--- src/rtl/rpsc_startup_sequencer.sv ---
// RPSC power-up/shut-down sequencer: fan start, CA permission, CA settle, RUN.
// Any interlock loss or step timeout trips to a latched FAULT that needs an operator ack.
module rpsc_startup_sequencer #(
  parameter int          TW          = 22,
  parameter logic [TW-1:0] FAN_TIMEOUT = 22'd781250,
  parameter logic [TW-1:0] CA_TIMEOUT  = 22'd781250,
  parameter logic [7:0]  SETTLE      = 8'd200,
  parameter logic [TW-1:0] FAN_COOL    = 22'd3125000
) (
  input  logic       clk,
  input  logic       reset,
  input  logic       start_req,
  input  logic       stop_req,
  input  logic       fault_ack,
  input  logic       interlock_ok,
  input  logic       fan_act,
  input  logic       ca_ps_act,
  input  logic       ca_ok,
  output logic       fan_on_cmd,
  output logic       ca_on_perm,
  output logic       ready,
  output logic       fault,
  output logic [2:0] fault_code,
  output logic [2:0] state_o
);

  typedef enum logic [2:0] {
    S_IDLE      = 3'd0,
    S_FAN_WAIT  = 3'd1,
    S_CA_WAIT   = 3'd2,
    S_CA_SETTLE = 3'd3,
    S_RUN       = 3'd4,
    S_STOPPING  = 3'd5,
    S_FAULT     = 3'd6
  } state_t;

  state_t        state;
  logic [TW-1:0] tmr;
  logic [7:0]    scnt;
  logic [2:0]    code;
  logic          tmr_zero;
  logic          settle_done;

  assign tmr_zero    = (tmr == '0);
  assign settle_done = ca_ok && (scnt == SETTLE - 8'd1);

  // Later assignments in the case override the default timer decrement.
  always_ff @(posedge clk or posedge reset) begin
    if (reset) begin
      state <= S_IDLE;
      tmr   <= '0;
      scnt  <= '0;
      code  <= '0;
    end else begin
      if (!tmr_zero) tmr <= tmr - 1'b1;
      case (state)
        S_IDLE: begin
          if (start_req && interlock_ok) begin
            state <= S_FAN_WAIT;
            tmr   <= FAN_TIMEOUT;
          end
        end
        S_FAN_WAIT: begin
          if (!interlock_ok) begin
            state <= S_FAULT; code <= 3'd1; tmr <= FAN_COOL;
          end else if (tmr_zero && !fan_act) begin
            state <= S_FAULT; code <= 3'd2; tmr <= FAN_COOL;
          end else if (stop_req) begin
            state <= S_STOPPING; tmr <= FAN_COOL;
          end else if (fan_act) begin
            state <= S_CA_WAIT; tmr <= CA_TIMEOUT;
          end
        end
        S_CA_WAIT: begin
          if (!interlock_ok) begin
            state <= S_FAULT; code <= 3'd1; tmr <= FAN_COOL;
          end else if (!fan_act) begin
            state <= S_FAULT; code <= 3'd5; tmr <= FAN_COOL;
          end else if (tmr_zero && !ca_ps_act) begin
            state <= S_FAULT; code <= 3'd3; tmr <= FAN_COOL;
          end else if (stop_req) begin
            state <= S_STOPPING; tmr <= FAN_COOL;
          end else if (ca_ps_act) begin
            state <= S_CA_SETTLE; tmr <= CA_TIMEOUT; scnt <= '0;
          end
        end
        S_CA_SETTLE: begin
          scnt <= ca_ok ? scnt + 8'd1 : 8'd0;
          if (!interlock_ok) begin
            state <= S_FAULT; code <= 3'd1; tmr <= FAN_COOL;
          end else if (!fan_act) begin
            state <= S_FAULT; code <= 3'd5; tmr <= FAN_COOL;
          end else if (!ca_ps_act) begin
            state <= S_FAULT; code <= 3'd6; tmr <= FAN_COOL;
          end else if (tmr_zero && !settle_done) begin
            state <= S_FAULT; code <= 3'd4; tmr <= FAN_COOL;
          end else if (stop_req) begin
            state <= S_STOPPING; tmr <= FAN_COOL;
          end else if (settle_done) begin
            state <= S_RUN;
          end
        end
        S_RUN: begin
          if (!interlock_ok) begin
            state <= S_FAULT; code <= 3'd1; tmr <= FAN_COOL;
          end else if (!fan_act) begin
            state <= S_FAULT; code <= 3'd5; tmr <= FAN_COOL;
          end else if (!ca_ps_act || !ca_ok) begin
            state <= S_FAULT; code <= 3'd6; tmr <= FAN_COOL;
          end else if (stop_req) begin
            state <= S_STOPPING; tmr <= FAN_COOL;
          end
        end
        S_STOPPING: begin
          // Shutdown is already under way, so interlock loss is not a fault here.
          if (tmr_zero) state <= S_IDLE;
        end
        S_FAULT: begin
          if (tmr_zero && fault_ack && !start_req) begin
            state <= S_IDLE;
            code  <= '0;
          end
        end
        default: begin
          state <= S_IDLE;
          code  <= '0;
        end
      endcase
    end
  end

  always_comb begin
    fan_on_cmd = 1'b0;
    ca_on_perm = 1'b0;
    ready      = 1'b0;
    fault      = 1'b0;
    fault_code = 3'd0;
    case (state)
      S_FAN_WAIT, S_STOPPING: fan_on_cmd = 1'b1;
      S_CA_WAIT, S_CA_SETTLE: begin
        fan_on_cmd = 1'b1;
        ca_on_perm = 1'b1;
      end
      S_RUN: begin
        fan_on_cmd = 1'b1;
        ca_on_perm = 1'b1;
        ready      = 1'b1;
      end
      S_FAULT: begin
        fan_on_cmd = !tmr_zero;
        fault      = 1'b1;
        fault_code = code;
      end
      default: ;
    endcase
  end

  assign state_o = state;

endmodule

--- config.mk ---
export PLATFORM = ihp-sg13g2
export DESIGN_NAME = rpsc_startup_sequencer
export DESIGN_NICKNAME = d
export VERILOG_FILES = /design/src/rtl/rpsc_startup_sequencer.sv
export SDC_FILE = /design/constraint.sdc
export NUM_CORES = 1
export LEC_CHECK = 0
export ABC_CLOCK_PERIOD_IN_PS = 1700
export BUFFER_PORTS_ARGS = -buffer_cell sg13g2_buf_2
export CAP_MARGIN = 20
export CORE_MARGIN = 20
export CORE_UTILIZATION = 35
export CTS_CLUSTER_SIZE = 6
export DETAILED_ROUTE_END_ITERATION = 12
export GPL_ROUTABILITY_DRIVEN = 0
export PLACE_DENSITY = 0.59
export SYNTH_ARGS = -nofsm -noshare
export SYNTH_HDL_FRONTEND = slang
export SYNTH_SLANG_ARGS = --single-unit
--- constraint.sdc ---
create_clock -name clk -period 1.7 [get_ports clk]
set_input_delay 0.34 -clock clk [delete_from_list [all_inputs] [get_ports clk]]
set_output_delay 0.34 -clock clk [all_outputs]
set_load 0.05 [all_outputs]
--- ihp-sg13g2_excerpts/config.mk ---
# Some lines of ihp-sg13g2/config.mk
# The design's config.mk overrides what is set with ?=.
export DONT_USE_CELLS += \
sg13g2_lgcp_1 \
sg13g2_sighold \
sg13g2_slgcp_1 \
sg13g2_dfrbp_2
export CORE_MARGIN ?= 17.5
export PLACE_DENSITY ?= 0.65
export MIN_ROUTING_LAYER    ?= Metal2
export MAX_ROUTING_LAYER    ?= Metal5
--- ihp-sg13g2_excerpts/tech.lef ---
# Some lines of ihp-sg13g2/lef/sg13g2_tech.lef
LAYER Metal1
  TYPE ROUTING ;
  DIRECTION HORIZONTAL ;
  PITCH 0.42 ;
  WIDTH 0.16 ;
END Metal1
LAYER Metal2
  TYPE ROUTING ;
  DIRECTION VERTICAL ;
  PITCH 0.48 ;
  WIDTH 0.20 ;
END Metal2
LAYER Metal3
  TYPE ROUTING ;
  DIRECTION HORIZONTAL ;
  PITCH 0.42 ;
  WIDTH 0.20 ;
END Metal3
LAYER Metal4
  TYPE ROUTING ;
  DIRECTION VERTICAL ;
  PITCH 0.48 ;
  WIDTH 0.20 ;
END Metal4
LAYER Metal5
  TYPE ROUTING ;
  DIRECTION HORIZONTAL ;
  PITCH 0.42 ;
  WIDTH 0.20 ;
END Metal5
# Some lines of ihp-sg13g2/lef/sg13g2_stdcell.lef
SITE CoreSite
  CLASS CORE ;
  SIZE 0.48 BY 3.78 ;
END CoreSite
--- ihp-sg13g2_excerpts/setRC.tcl ---
# Some lines of ihp-sg13g2/setRC.tcl
# Resistance in kohm and capacitance in pF, per um of wire. Final timing uses extracted values instead.
set_layer_rc -layer Metal2 -resistance 2.53519E-03 -capacitance 1.69121E-04
set_layer_rc -layer Metal3 -resistance 1.54329E-03 -capacitance 1.82832E-04
set_layer_rc -layer Metal4 -resistance 6.31424E-04 -capacitance 1.66454E-04
set_layer_rc -layer Metal5 -resistance 6.84051E-04 -capacitance 8.57431E-05
set_wire_rc -signal -resistance 2.07259E-03 -capacitance 1.73072E-04
set_wire_rc -clock -resistance 2.48603E-03 -capacitance 1.44812E-04
--- ihp-sg13g2_excerpts/cells.lib ---
/* An excerpt, not the whole library; the values are those that the flow read. Cells: for some kinds
   of gate, the type with the most instances after synthesis of the first run. It also covers part
   of the worst setup path after layout of the first run. Some of that path's arcs have their delay
   table, in full. The other tables are samples, cut to their first index points. Everything else is
   left out. */
/* ihp-sg13g2/lib/sg13g2_stdcell_typ_1p20V_25C.lib */
library (sg13g2_stdcell_typ_1p20V_25C) {
  delay_model : table_lookup;
  capacitive_load_unit (1,pf);
  leakage_power_unit : "1pW";
  time_unit : "1ns";
  voltage_unit : "1V";
  input_threshold_pct_fall : 50;
  input_threshold_pct_rise : 50;
  nom_temperature : 25;
  nom_voltage : 1.2;
  output_threshold_pct_fall : 50;
  output_threshold_pct_rise : 50;
  slew_lower_threshold_pct_fall : 20;
  slew_lower_threshold_pct_rise : 20;
  slew_upper_threshold_pct_fall : 80;
  slew_upper_threshold_pct_rise : 80;
  operating_conditions (sg13g2_stdcell_typ_1p20V_25C) {
    process : 1;
    temperature : 25;
    voltage : 1.2;
  }
  lu_table_template (TIMING_DELAY_7x7ds1) {
    variable_1 : input_net_transition;
    variable_2 : total_output_net_capacitance;
  }
  power_lut_template (passive_POWER_7x1ds1) {
    variable_1 : input_transition_time;
  }
  cell (sg13g2_a21oi_1) {
    area : 9.072;
    cell_leakage_power : 114.477;
    pin (Y) {
      direction : "output";
      function : "!((A1*A2)+B1)";
    }
    pin (A1) {
      direction : "input";
      capacitance : 0.00301392;
    }
    pin (A2) {
      direction : "input";
      capacitance : 0.00304949;
    }
    pin (B1) {
      direction : "input";
      capacitance : 0.00287829;
    }
  }
  cell (sg13g2_dfrbpq_1) {
    area : 48.9888;
    cell_leakage_power : 510.516;
    pin (Q) {
      direction : "output";
      function : "IQ";
    }
    pin (CLK) {
      direction : "input";
      capacitance : 0.00276968;
      internal_power () {
        rise_power (passive_POWER_7x1ds1) {
          index_1 ("0.0186, 0.0966");
          values ( \
            "0.0110468, 0.0106605" \
          );
        }
      }
    }
    pin (D) {
      direction : "input";
      capacitance : 0.00141962;
    }
    pin (RESET_B) {
      direction : "input";
      capacitance : 0.00508666;
    }
    ff (IQ,IQN) {
      clear : "RESET_B'";
      clocked_on : "CLK";
      next_state : "D";
    }
  }
  cell (sg13g2_dfrbpq_2) {
    area : 50.8032;
    pin (Q) {
      direction : "output";
      function : "IQ";
      timing () {
        related_pin : "CLK";
        timing_sense : non_unate;
        timing_type : rising_edge;
        cell_fall (TIMING_DELAY_7x7ds1) {
          index_1 ("0.0186, 0.0966, 0.174, 0.3294, 0.6408, 1.263, 2.5074");
          index_2 ("0.001, 0.0468, 0.078, 0.1296, 0.216, 0.36, 0.6");
          values ( \
            "0.166796, 0.229169, 0.264228, 0.321604, 0.417295, 0.576601, 0.841756", \
            "0.204373, 0.266674, 0.301771, 0.359087, 0.454836, 0.614001, 0.879566", \
            "0.229688, 0.291984, 0.327085, 0.384473, 0.480137, 0.639458, 0.904642", \
            "0.266348, 0.328652, 0.363775, 0.42114, 0.516847, 0.676008, 0.941281", \
            "0.317347, 0.379652, 0.414753, 0.472102, 0.567793, 0.727, 0.992259", \
            "0.386113, 0.448498, 0.483598, 0.540978, 0.636648, 0.795895, 1.06114", \
            "0.47277, 0.535037, 0.570129, 0.627507, 0.723248, 0.882508, 1.14765" \
          );
        }
      }
    }
    pin (CLK) {
      direction : "input";
      capacitance : 0.00277906;
    }
    pin (D) {
      direction : "input";
      capacitance : 0.00142328;
    }
    pin (RESET_B) {
      direction : "input";
      capacitance : 0.00513072;
    }
    ff (IQ,IQN) {
      clear : "RESET_B'";
      clocked_on : "CLK";
      next_state : "D";
    }
  }
  cell (sg13g2_nand2_1) {
    area : 7.2576;
    cell_leakage_power : 81.2456;
    pin (Y) {
      direction : "output";
      function : "!(A*B)";
    }
    pin (A) {
      direction : "input";
      capacitance : 0.00288593;
    }
    pin (B) {
      direction : "input";
      capacitance : 0.00297812;
    }
  }
  cell (sg13g2_nor2_1) {
    area : 7.2576;
    cell_leakage_power : 82.9235;
    pin (Y) {
      direction : "output";
      function : "!(A+B)";
    }
    pin (A) {
      direction : "input";
      capacitance : 0.00304068;
    }
    pin (B) {
      direction : "input";
      capacitance : 0.00291906;
    }
  }
  cell (sg13g2_o21ai_1) {
    area : 9.072;
    cell_leakage_power : 126.64;
    pin (Y) {
      direction : "output";
      function : "!((A1+A2)*B1)";
    }
    pin (A1) {
      direction : "input";
      capacitance : 0.00337155;
    }
    pin (A2) {
      direction : "input";
      capacitance : 0.0033406;
    }
    pin (B1) {
      direction : "input";
      capacitance : 0.00320963;
    }
  }
  cell (sg13g2_or2_1) {
    area : 9.072;
    pin (X) {
      direction : "output";
      function : "(A+B)";
      timing () {
        related_pin : "A";
        timing_sense : positive_unate;
        timing_type : combinational;
        cell_rise (TIMING_DELAY_7x7ds1) {
          index_1 ("0.0186, 0.0966, 0.174, 0.3294, 0.6408, 1.263, 2.5074");
          index_2 ("0.001, 0.0234, 0.039, 0.0648, 0.108, 0.18, 0.3");
          values ( \
            "0.0563667, 0.122341, 0.165774, 0.237463, 0.357008, 0.555979, 0.887581", \
            "0.0935304, 0.160028, 0.203514, 0.275138, 0.394738, 0.594669, 0.925671", \
            "0.117497, 0.184864, 0.228309, 0.299867, 0.419418, 0.618627, 0.95038", \
            "0.152188, 0.221451, 0.264793, 0.336617, 0.45612, 0.655116, 0.987167", \
            "0.198737, 0.275622, 0.318411, 0.389313, 0.508599, 0.707384, 1.03908", \
            "0.261431, 0.350174, 0.393657, 0.464476, 0.583084, 0.781821, 1.1128", \
            "0.339497, 0.449747, 0.495955, 0.566761, 0.686559, 0.884863, 1.21571" \
          );
        }
      }
    }
    pin (A) {
      direction : "input";
      capacitance : 0.00246875;
    }
    pin (B) {
      direction : "input";
      capacitance : 0.00229712;
    }
  }
}
# ---- Cells and area after synthesis of the first run, for the excerpt's cell types
# cell n area_um2
set synth_cell_usage {}
lappend synth_cell_usage {o21ai_1 54 489.9}
lappend synth_cell_usage {nand2_1 38 275.8}
lappend synth_cell_usage {dfrbpq_1 36 1763.6}
lappend synth_cell_usage {nor2_1 30 217.7}
lappend synth_cell_usage {a21oi_1 14 127.0}
lappend synth_cell_usage {or2_1 8 72.6}
lappend synth_cell_usage {{types not in the excerpt (23)} 124 1327.7}
lappend synth_cell_usage {{all cells} 304 4274.3}

# ---- Slew, load and delay along the final worst setup path of the first run
# Extracted parasitics: loads include the wires, and delays are computed at the effective capacitance, not at the whole load.
dict set report layout_launch {
  path_kind {register to output}
  launch_clk_at_ns 0.2266
}
# cell arc edge_in_out input_wire_delay_ns input_slew_ns load_cap_pF cell_delay_ns
set layout_arcs {}
lappend layout_arcs {dfrbpq_2 {CLK -> Q} {rise -> fall} 0.0000 0.0440 0.0159 0.1992}
lappend layout_arcs {nor4_2 {B -> Y} {fall -> rise} 0.0002 0.0373 0.0069 0.1481}
lappend layout_arcs {nand4_1 {C -> Y} {rise -> fall} 0.0001 0.1192 0.0104 0.1873}
lappend layout_arcs {nor4_2 {C -> Y} {fall -> rise} 0.0001 0.1487 0.0155 0.2154}
lappend layout_arcs {or2_1 {A -> X} {rise -> rise} 0.0004 0.1918 0.0089 0.1453}
lappend layout_arcs {a22oi_1 {B1 -> Y} {rise -> fall} 0.0001 0.0493 0.0100 0.0888}
lappend layout_arcs {buf_8 {A -> X} {fall -> fall} 0.0001 0.1036 0.0534 0.1208}
dict set report layout_capture {
  t_arrival_ns 1.3334
  t_required_ns 1.3600
  path_slack_ns 0.0266
}

==> results of run 1 <==
-- per-layer routing --
| metal | track usage, % | vias up | part of all wire (%) | wire length, µm |
|---|---|---|---|---|
| Metal3 | 9.22 | 61 | 45 | 3960 |
| Metal5 | 0 | - | 0 | 0 |
| Metal4 | 0 | 0 | 3.9 | 342 |
| Metal2 | 13.2 | 1075 | 51 | 4480 |
| Metal1 | - | 1201 | - | - |
-- layout by cell type (no fill, tap or decap), drive strengths merged, types with 10 or more instances in the layout --
cell and instances:
nor2b 13, dfrbpq 36, inv 15, a21oi 14, nor2 30, o21ai 54
nand2 38, and2 10, a22oi 12, buf 67
-- registers in the layout, summed over array words and instances, names as in the netlist --
name,count
state_o,3
tmr,22
code,3
scnt,8
-- timing repair --
action / 4_1_cts / 5_1_grt
pin swaps: 2 / 6
resized for setup: 2 / 9
hold endpoints to repair: 0 / 0
endpoints found under the setup margin: 1 / 32
setup buffers: 5 / 4
-- cell usage after synthesis, drive strengths merged (3+ instances only) --
master   n
nor3     9
nand3    5
buf     13
inv     11
nand2   38
dfrbpq  36
nor2    30
nor4     4
a221oi   7
o21ai   54
a21o     7
xor2     8
xnor2    7
nor2b   13
a21oi   14
mux2     3
a22oi   12
or2      8
and2    10
nand2b   7
-- critical path, cell delays in order, from the launching register on --
cell and delay, ns:
dfrbpq_2 0.20, nor4_2 0.15, nand4_1 0.19, nor4_2 0.22
or2_1 0.15, a22oi_1 0.09, buf_8 0.12
-- stage by stage --
| stage | setup TNS, ns | utilization, % | setup slack, ns |
|---|---|---|---|
| global placement | 0 | 39.5 | 0.112 |
| floorplan | 0 | - | 0.00424 |
| CTS | 0 | 41.1 | 0.0000608 |
| global route | -0.113 | 41.6 | -0.101 |
| detailed placement | 0 | 39.5 | 0.115 |
| finish | 0 | 41.6 | 0.0266 |
-- cell families after synthesis --
family	Yosys count
AND/OR/NAND/NOR	132
AO/OA/AOI/OAI	94
flip-flops	36
buffers and inverters	24
XOR/XNOR	15
multiplexers	3
-- power by group through the flow --
stage / clock [W] / sequential (W) / combinational [W]
3_3_place_gp: 0 / 0.00158 / 0.00151
2_1_floorplan: 0 / 0.00159 / 0.00106
3_5_place_dp: 0 / 0.00159 / 0.00152
6_report: 0.000404 / 0.00158 / 0.00158
4_1_cts: 0.000415 / 0.00157 / 0.00154
5_1_grt: 0.000449 / 0.00160 / 0.00176
-- how the worst max path moves through the flow --
| stage | from | to | slack [ns] |
|---|---|---|---|
| global placement | tmr[6] | fan_on_cmd | 0.11 |
| CTS | tmr[1] | fan_on_cmd | 0.00006 |
| global route | tmr[0] | fan_on_cmd | -0.10 |
| finish | tmr[0] | fan_on_cmd | 0.03 |
| detailed placement | tmr[6] | fan_on_cmd | 0.11 |
| floorplan | tmr[0] | fan_on_cmd | 0.004 |
-- final cells by class --
type	count	share of cell area [%]
Multi-Input combinational cell	244	48.8
Clock buffer	9	2.70
Sequential cell	36	36.6
Timing Repair Buffer	58	10.2
Inverter	11	1.24
Clock inverter	4	0.449
==> results.md, run 1 <==
- Count of state elements after synthesis: 36
- R2R Path End: state_o[1]
- Power Internal: 0.00224 W
- Final Hold Slack: 0.281 ns
- Final setup fails: 0
- Setup repair after global routing missed its margin: yes
- Cell taking the most area after synthesis: dfrbpq_1
- Share of cells above drive strength 1: 12.2%
- Remaining antenna violation count: 0
- Die area: 22700 µm²
- Final HPWL DP: 6630 µm
- Die Span Y: 151 µm
- Max Fanout on Critical Path: 3
- P_leak: 442 nW
- Row count: 28
- Fillers: 747
- Clock Tree Root: buf_4
- Inserted Clock Buffers: 9
- Endpoints failing hold: 0
- Syn_nets: 313
- Pwr dens: 735 nW/µm²
- Compound-Gate Fraction of Synth Area: 21.9%
- PortBufs: 18
- Pins over their fanout limit: 0
- Crit path DAT: 1.33 ns
- Total number of vias: 2337
- Critical hold path startpoint: tmr[0]
- Fmax: 0.598 GHz
- Yosys top cell area share: 41.3%
- # H-tree levels: 3
- DP Area: 4590 µm²
- Antenna Cells: 0
- Remaining Overflow, GRT: 0
- Total Routing Usage GR: 5.49%
- Sequential cell area fraction in the yosys report: 41.3%
- DRC: 0
- Storage cell area: 1770 µm²
- Area grow syn2layout: 13.3%
- Main synth FF type: dfrbpq_1
- Cells after synthesis: 304
- Initial antenna violation count: 0
- Largest family of logic cells by synthesized area: simple AND/OR/NAND/NOR gates
- Worst skew pair latency: 0.23 ns
- Clk buf depth: 2
- Via density: 6.46
- Post-route insts no fill: 362
- Flop pwr share: 44.4%
- Simple-Gate Fraction of Synth Area: 26.8%
- Startpoint Class: flip-flop
- Syn Std Cell Area: 4270 µm²
- Drt pass-1 iters: 4
- Max_slew headroom: 84.3%
- Mux cell area share after synthesis: 1.27%
- Worst Hold Depth: 1
- Final Skew: 0.00728 ns
- Xor and xnor area share after synthesis: 5.09%
- Dpl cells: 340
- R2r setup slk: 0.11 ns
- CTS tree: done
- WL/cell: 24.3 µm
- Initial core utilization: 36.7%
- Syn Area/Cell: 14.1 µm²
- IO Pins: 19
- Hold buffer count at CTS: 0
- Worst path required time: 1.36 ns
- Multi-input logic area: 2370 µm²
- Sink Count: 36
- Synth cell types: 29
- Status: finished clean
- Top cells by area, synth: dfrbpq_1 (41%), o21ai_1 (11%), nand2_1 (6.5%)
- Setup CP Type: flip-flop to output port
- Sw Pwr: 0.00133 W
- Nets: 369
- CP Capture Type: output port
- Final Cycle Share: 98.4%
- Reg clk slew, reported paths: 0.04 ns
- Worst r2r src: tmr[0]
- First-pass GRT wire length: 13800 µm
- Number of max-cap violations: 0
- Core Footprint: 11600 µm²
- Post-route minimum period: 1.67 ns
- Comb pwr share: 44.3%
- Switch share: 37.2%
- Yosys warns: 1
- Die width: 151 µm
- Hold Path Class: flip-flop to flip-flop
- Total Power: 0.00356 W
- Largest net degree at the start of global routing: 9
- FF-to-FF path depth: 9
- Vias in the first global route: 2340
- Maximum VDD drop: 7.74 mV
- Pins Over Slew Limit: 0
- Drt total wl: 8790 µm
- Clk pwr share: 11.3%
- Final instance area: 4840 µm²
- N_taps: 0
- Hold EP: tmr[0]
- Worst Tran Pin Value: 0.393 ns
- 1st-iter DRT viols: 139
Power figures use the tool's default switching activity.
==> run 2: changes to the inputs <==
--- a/config.mk
+++ b/config.mk
@@ -14,6 +14,7 @@
 export DETAILED_ROUTE_END_ITERATION = 12
 export GPL_ROUTABILITY_DRIVEN = 0
 export PLACE_DENSITY = 0.59
+export RECOVER_POWER = 100
 export SYNTH_ARGS = -nofsm -noshare
 export SYNTH_HDL_FRONTEND = slang
 export SYNTH_SLANG_ARGS = --single-unit
==> run 2 against run 1 <==
- total power decreased by 0.47%
- via count is 0.43% lower
- non-clock buffer count did not move
- sequential share of layout area is 0.12 points higher
- maximum frequency down 0.29%
- clock power hardly changed
- critical endpoint unchanged
- highest routed layer unchanged
==> results.md, run 2 (synthesis results as in run 1) <==
- Max Fanout on Critical Path: 3 (unchanged)
- Number of max-cap violations: 0 (unchanged)
- Drt pass-1 iters: 4 (unchanged)
- Maximum VDD drop: 7.72 mV (-0.28%)
- Die area: 22700 µm² (unchanged)
- Top flop regs: tmr x22, scnt x8
- # H-tree levels: 3 (unchanged)
- Via density: 6.43 (-0.43%)
- IO Pins: 19 (unchanged)
- Pins Over Slew Limit: 0 (unchanged)
- Remaining antenna violation count: 0 (unchanged)
- Most frequent cells in the layout: o21ai_1 (54), buf_1 (41), nand2_1 (38)
- Final HPWL DP: 6630 µm (unchanged)
- Sink Count: 36 (unchanged)
- Endpoints failing hold: 0 (unchanged)
- Max reg flops: 22 (unchanged)
- Dpl cells: 340 (unchanged)
- Setup CP Type: flip-flop to output port
- Pwr dens: 734 nW/µm² (-0.13%)
- Crit path DAT: 1.34 ns (about the same)
- Largest net degree at the start of global routing: 9 (unchanged)
- Final Skew: 0.00695 ns (-0.000336 ns)
- Die Span Y: 151 µm (unchanged)
- FF-to-FF path depth: 9 (unchanged)
- Final Cycle Share: 98.7% (+0.29 points)
- Pre-CTS WS: 0.115 ns (unchanged)
- Worst skew pair latency: 0.23 ns (about the same)
- Total Routing Usage GR: 5.49% (unchanged)
- N_taps: 0 (unchanged)
- Reg clk slew, reported paths: 0.04 ns (about the same)
- Clk buf depth: 2 (unchanged)
- Pins over their fanout limit: 0 (unchanged)
- Biggest register: tmr
- Initial core utilization: 36.7% (unchanged)
- Die width: 151 µm (unchanged)
- Inserted Clock Buffers: 9 (unchanged)
- Startpoint Class: flip-flop
- Worst Tran Pin Value: 0.393 ns (-0.000334 ns)
- Initial antenna violation count: 0 (unchanged)
- Remaining Overflow, GRT: 0 (unchanged)
- Row count: 28 (unchanged)
- WL/cell: 24.2 µm (-0.30%)
- P_leak: 442 nW (about the same)
- Post-route minimum period: 1.68 ns (+0.00488 ns)
- Area grow syn2layout: 12.9%
- Post-Route Setup TNS: 0 ns (unchanged)
- Worst Hold Depth: 1 (unchanged)
- Fmax: 0.596 GHz (-0.29%)
- Clock Tree Root: buf_4
- DRC: 0 (unchanged)
- Final Worst Setup Slack: 0.0218 ns (-0.00488 ns)
- Drt total wl: 8760 µm (-0.30%)
- Final setup fails: 0 (unchanged)
- Setup repair after global routing missed its margin: yes
- Status: finished clean
- Nets: 369 (unchanged)
- Core Footprint: 11600 µm² (unchanged)
- CTS tree: done
- First-pass GRT wire length: 13800 µm (unchanged)
- Vias in the first global route: 2340 (unchanged)
- Max_slew headroom: 84.3% (about the same)
- Post-route insts no fill: 362 (unchanged)
- 1st-iter DRT viols: 121 (-13%)
- Final Hold Slack: 0.279 ns (-0.00231 ns)
- Share of cells above drive strength 1: 9.94% (-2.2 points)
- Hold Path Class: flip-flop to flip-flop
- PortBufs: 18 (unchanged)
- CP Capture Type: output port
- Antenna Cells: 0 (unchanged)
- Worst path required time: 1.36 ns (about the same)
- Most common cell after layout, fill and taps aside: o21ai_1
- Total number of vias: 2327 (-0.43%)
- Fillers: 749 (+0.27%)
==> run 2: cell count changes in the layout (fill, tap and decap cells not counted) <==
cell and delta:
buf_2 -7, buf_1 +7, nor2_2 -1, nor2_1 +1
==> run 2: cell type report <==
class	instances	area, µm²	share of cell area (%)
Multi-Input combinational cell	244	2360	48.9
Clock buffer	9	131	2.71
Clock inverter	4	21.8	0.451
Inverter	11	59.9	1.24
Timing Repair Buffer	58	481	9.96
Sequential cell	36	1770	36.7
==> run 2: timing repair <==
action,CTS,global route
pin swaps,2,6
setup endpoints to repair,1,32
resized for setup,2,9
hold buffers,0,0
setup buffers,5,4
endpoints found under the hold margin,0,0
==> run 2: power by group <==
part	switching [W]	internal, W
Sequential	0.000137	0.00145
Clock	0.000203	0.000201
Combinational	0.000981	0.000578
Total	0.00132	0.00222
==> run 2: worst paths after layout <==
path / from / to / slack, ns
max in group asynchronous: reset / state_o[0] / 0.83
min reg2reg: tmr[0] / tmr[0] / 0.28
max reg2reg: tmr[0] / tmr[8] / 0.07
max: tmr[0] / fan_on_cmd / 0.02
min in group asynchronous: reset / tmr[7] / 0.45
min: tmr[0] / tmr[0] / 0.28
==> run 2: per-stage QoR <==
stage | cell area (µm²) | total power, W | util [%]
4_1_cts | 4790 | 0.00353 | 41.1
5_1_grt | 4830 | 0.00380 | 41.5
3_3_place_gp | 4590 | 0.00310 | 39.5
6_report | 4830 | 0.00355 | 41.5
2_1_floorplan | 4280 | 0.00265 | -
3_5_place_dp | 4590 | 0.00310 | 39.5
==> run 2: layer usage <==
layer	vias up	routed length [µm]	GRT usage [%]	part of all wire, %
Metal5	-	0	0	0
Metal1	1200	-	-	-
Metal2	1062	4400	13.2	50
Metal4	0	410	0	4.7
Metal3	65	3950	9.22	45
==> run 2: critical path, cell delays in order, from the launching register on <==
cell and delay (ns):
dfrbpq_2 0.20, nor4_2 0.15, nand4_1 0.19, nor4_2 0.22, or2_1 0.15, a22oi_1 0.09
buf_8 0.12
==> run 3: changes to the inputs <==
--- a/config.mk
+++ b/config.mk
@@ -8,12 +8,14 @@
 export ABC_CLOCK_PERIOD_IN_PS = 1700
 export BUFFER_PORTS_ARGS = -buffer_cell sg13g2_buf_2
 export CAP_MARGIN = 20
+export CELL_PAD_IN_SITES_DETAIL_PLACEMENT = 0
+export CELL_PAD_IN_SITES_GLOBAL_PLACEMENT = 1
 export CORE_MARGIN = 20
 export CORE_UTILIZATION = 35
 export CTS_CLUSTER_SIZE = 6
 export DETAILED_ROUTE_END_ITERATION = 12
 export GPL_ROUTABILITY_DRIVEN = 0
-export PLACE_DENSITY = 0.59
+export PLACE_DENSITY = 0.7
 export RECOVER_POWER = 100
 export SYNTH_ARGS = -nofsm -noshare
 export SYNTH_HDL_FRONTEND = slang
==> run 3 against run 2 <==
- worst setup slack worse by 0.023 ns
- highest routed layer unchanged
- worst hold slack better by 0.017 ns
- count of clock-buffer cells in the layout unchanged
- clock power down 1%
- the flow now finishes with violations (setup timing)
- combinational power up 3%
- final cell count up 3.0%
- global-route usage up 0.24 points
- total power up 0.81%
- cell area up 1.7%
==> results.md, run 3 (synthesis results as in run 1) <==
- Worst path required time: 1.36 ns (about the same)
- 1st-iter DRT viols: 141 (+17%)
- Final Cycle Share: 100% (+1.3 points)
- Pins Over Slew Limit: 0 (unchanged)
- Largest net degree at the start of global routing: 9 (unchanged)
- Endpoints failing hold: 0 (unchanged)
- Fmax: 0.588 GHz (-1.3%)
- Initial antenna violation count: 0 (unchanged)
- Area grow syn2layout: 14.9%
- Total Power: 0.00357 W (+0.81%)
- Top flop regs: tmr x22, scnt x8
- Post-route minimum period: 1.70 ns (+0.0227 ns)
- Row count: 28 (unchanged)
- Final Worst Setup Slack: -0.000973 ns (-0.0227 ns)
- Hold Path Class: flip-flop to flip-flop
- Antenna Cells: 0 (unchanged)
- Final setup fails: 1 (+1)
- WL/cell: 24.2 µm (-0.16%)
- N_taps: 0 (unchanged)
- Most common cell after layout, fill and taps aside: o21ai_1
- Crit path DAT: 1.36 ns (+0.02 ns)
- Startpoint Class: flip-flop
- P_leak: 433 nW (-1.9%)
- Die Span Y: 151 µm (unchanged)
- Biggest register: tmr
- Vias in the first global route: 2421 (+3.5%)
- GR Metal4 Demand/Resource: 0% (unchanged)
- Metal2 Usage GRT: 14.4% (+1.3 points)
- Reg clk slew, reported paths: 0.04 ns (about the same)
- Worst skew pair latency: 0.23 ns (about the same)
- Sink Count: 36 (unchanged)
- Max_slew headroom: 83.3% (-1.0 points)
- Clk buf depth: 2 (unchanged)
- Total number of vias: 2369 (+1.8%)
- Die area: 22700 µm² (unchanged)
- PortBufs: 18 (unchanged)
- Final Skew: 0.00364 ns (-0.00330 ns)
- Remaining antenna violation count: 0 (unchanged)
- IO Pins: 19 (unchanged)
- Max Fanout on Critical Path: 4 (+1)
- Core Footprint: 11600 µm² (unchanged)
- Initial core utilization: 36.7% (unchanged)
- CTS tree: done
- Pwr dens: 728 nW/µm² (-0.90%)
- Busiest layer in global routing: Metal2
- Post-route insts no fill: 373 (+3.0%)
- First-pass GRT wire length: 14600 µm (+5.5%)
- Setup CP Type: flip-flop to output port
- Dpl cells: 353 (+3.8%)
- Setup repair after global routing missed its margin: yes
- Maximum VDD drop: 13.9 mV (+80%)
- Drt total wl: 9010 µm (+2.9%)
- Nets: 380 (+3.0%)
- Total Routing Usage GR: 5.73% (+0.24 points)
- Final Hold Slack: 0.296 ns (+0.0168 ns)
- CP Capture Type: output port
- Final HPWL DP: 7010 µm (+5.6%)
- Most frequent cells in the layout: o21ai_1 (54), buf_1 (46), nand2_1 (38)
- Violated checks: setup timing
- Status: finished with violations
- Max reg flops: 22 (unchanged)
- Remaining Overflow, GRT: 0 (unchanged)
- Clock Tree Root: buf_4
- Worst Tran Pin Value: 0.419 ns (+0.0259 ns)
- Die width: 151 µm (unchanged)
- Via density: 6.35 (-1.2%)
- Drt pass-1 iters: 4 (unchanged)
- Pins over their fanout limit: 0 (unchanged)
- Grt Metal3 use: 9.11% (-0.11 points)
- Share of cells above drive strength 1: 10.7% (+0.78 points)
- # H-tree levels: 3 (unchanged)
- Post-Route Setup TNS: -0.000973 ns (-0.000973 ns)
- Number of max-cap violations: 0 (unchanged)
- DRC: 0 (unchanged)
- Inserted Clock Buffers: 9 (unchanged)
run 3: final cells by class:
type / instances / area, µm²
Clock inverter: 4 / 21.8
Sequential cell: 36 / 1770
Clock buffer: 9 / 131
Timing Repair Buffer: 69 / 572
Inverter: 11 / 59.9
Fill cell: 759 / 6720
Multi-Input combinational cell: 244 / 2360
run 3: path summary, 6_finish.rpt:
kind	from	end	slack, ns	depth (start not counted)
setup reg to reg	tmr[0]	tmr[15]	0.13	10
max in group asynchronous	reset	scnt[0]	0.94	3
hold reg to reg	scnt[7]	scnt[7]	0.30	1
hold / removal	scnt[7]	scnt[7]	0.30	1
min in group asynchronous	reset	scnt[7]	0.46	2
setup / recovery	tmr[0]	fan_on_cmd	-0.001	7
run 3: timing repair:
| item | in CTS | in global routing |
|---|---|---|
| cloned | 0 | 0 |
| pin swaps | 6 | 5 |
| hold buffers | 0 | 0 |
| gates resized for setup | 4 | 2 |
| setup buffers | 4 | 3 |
| setup endpoints to repair | 1 | 4 |
run 3: report_power, final:
group          switching [W]  internal [W]
clock               0.000198      0.000201
combinational        0.00101      0.000602
sequential          0.000125       0.00144
run 3: per-stage QoR:
stage / instance area, µm² / util, % / setup slack [ns]
6_report: 4910 / 42.2 / -0.000973
5_1_grt: 4910 / 42.2 / -0.124
4_1_cts: 4890 / 42.0 / -0.00445
3_5_place_dp: 4690 / 40.3 / 0.131
3_3_place_gp: 4690 / 40.3 / 0.137
2_1_floorplan: 4280 / - / 0.00424
run 3: worst max-delay path, cell delays in order, from the launching register on:
cell,delay [ns]
dfrbpq_2,0.20
nor4_2,0.17
nand4_1,0.12
buf_2,0.11
nor4_2,0.17
or2_1,0.15
a22oi_1,0.09
buf_8,0.12
run 3: routing by layer:
metal	routed length (µm)	part of all wire, %
Metal5	0	0
Metal4	376	4.2
Metal2	4620	51
Metal3	4010	45
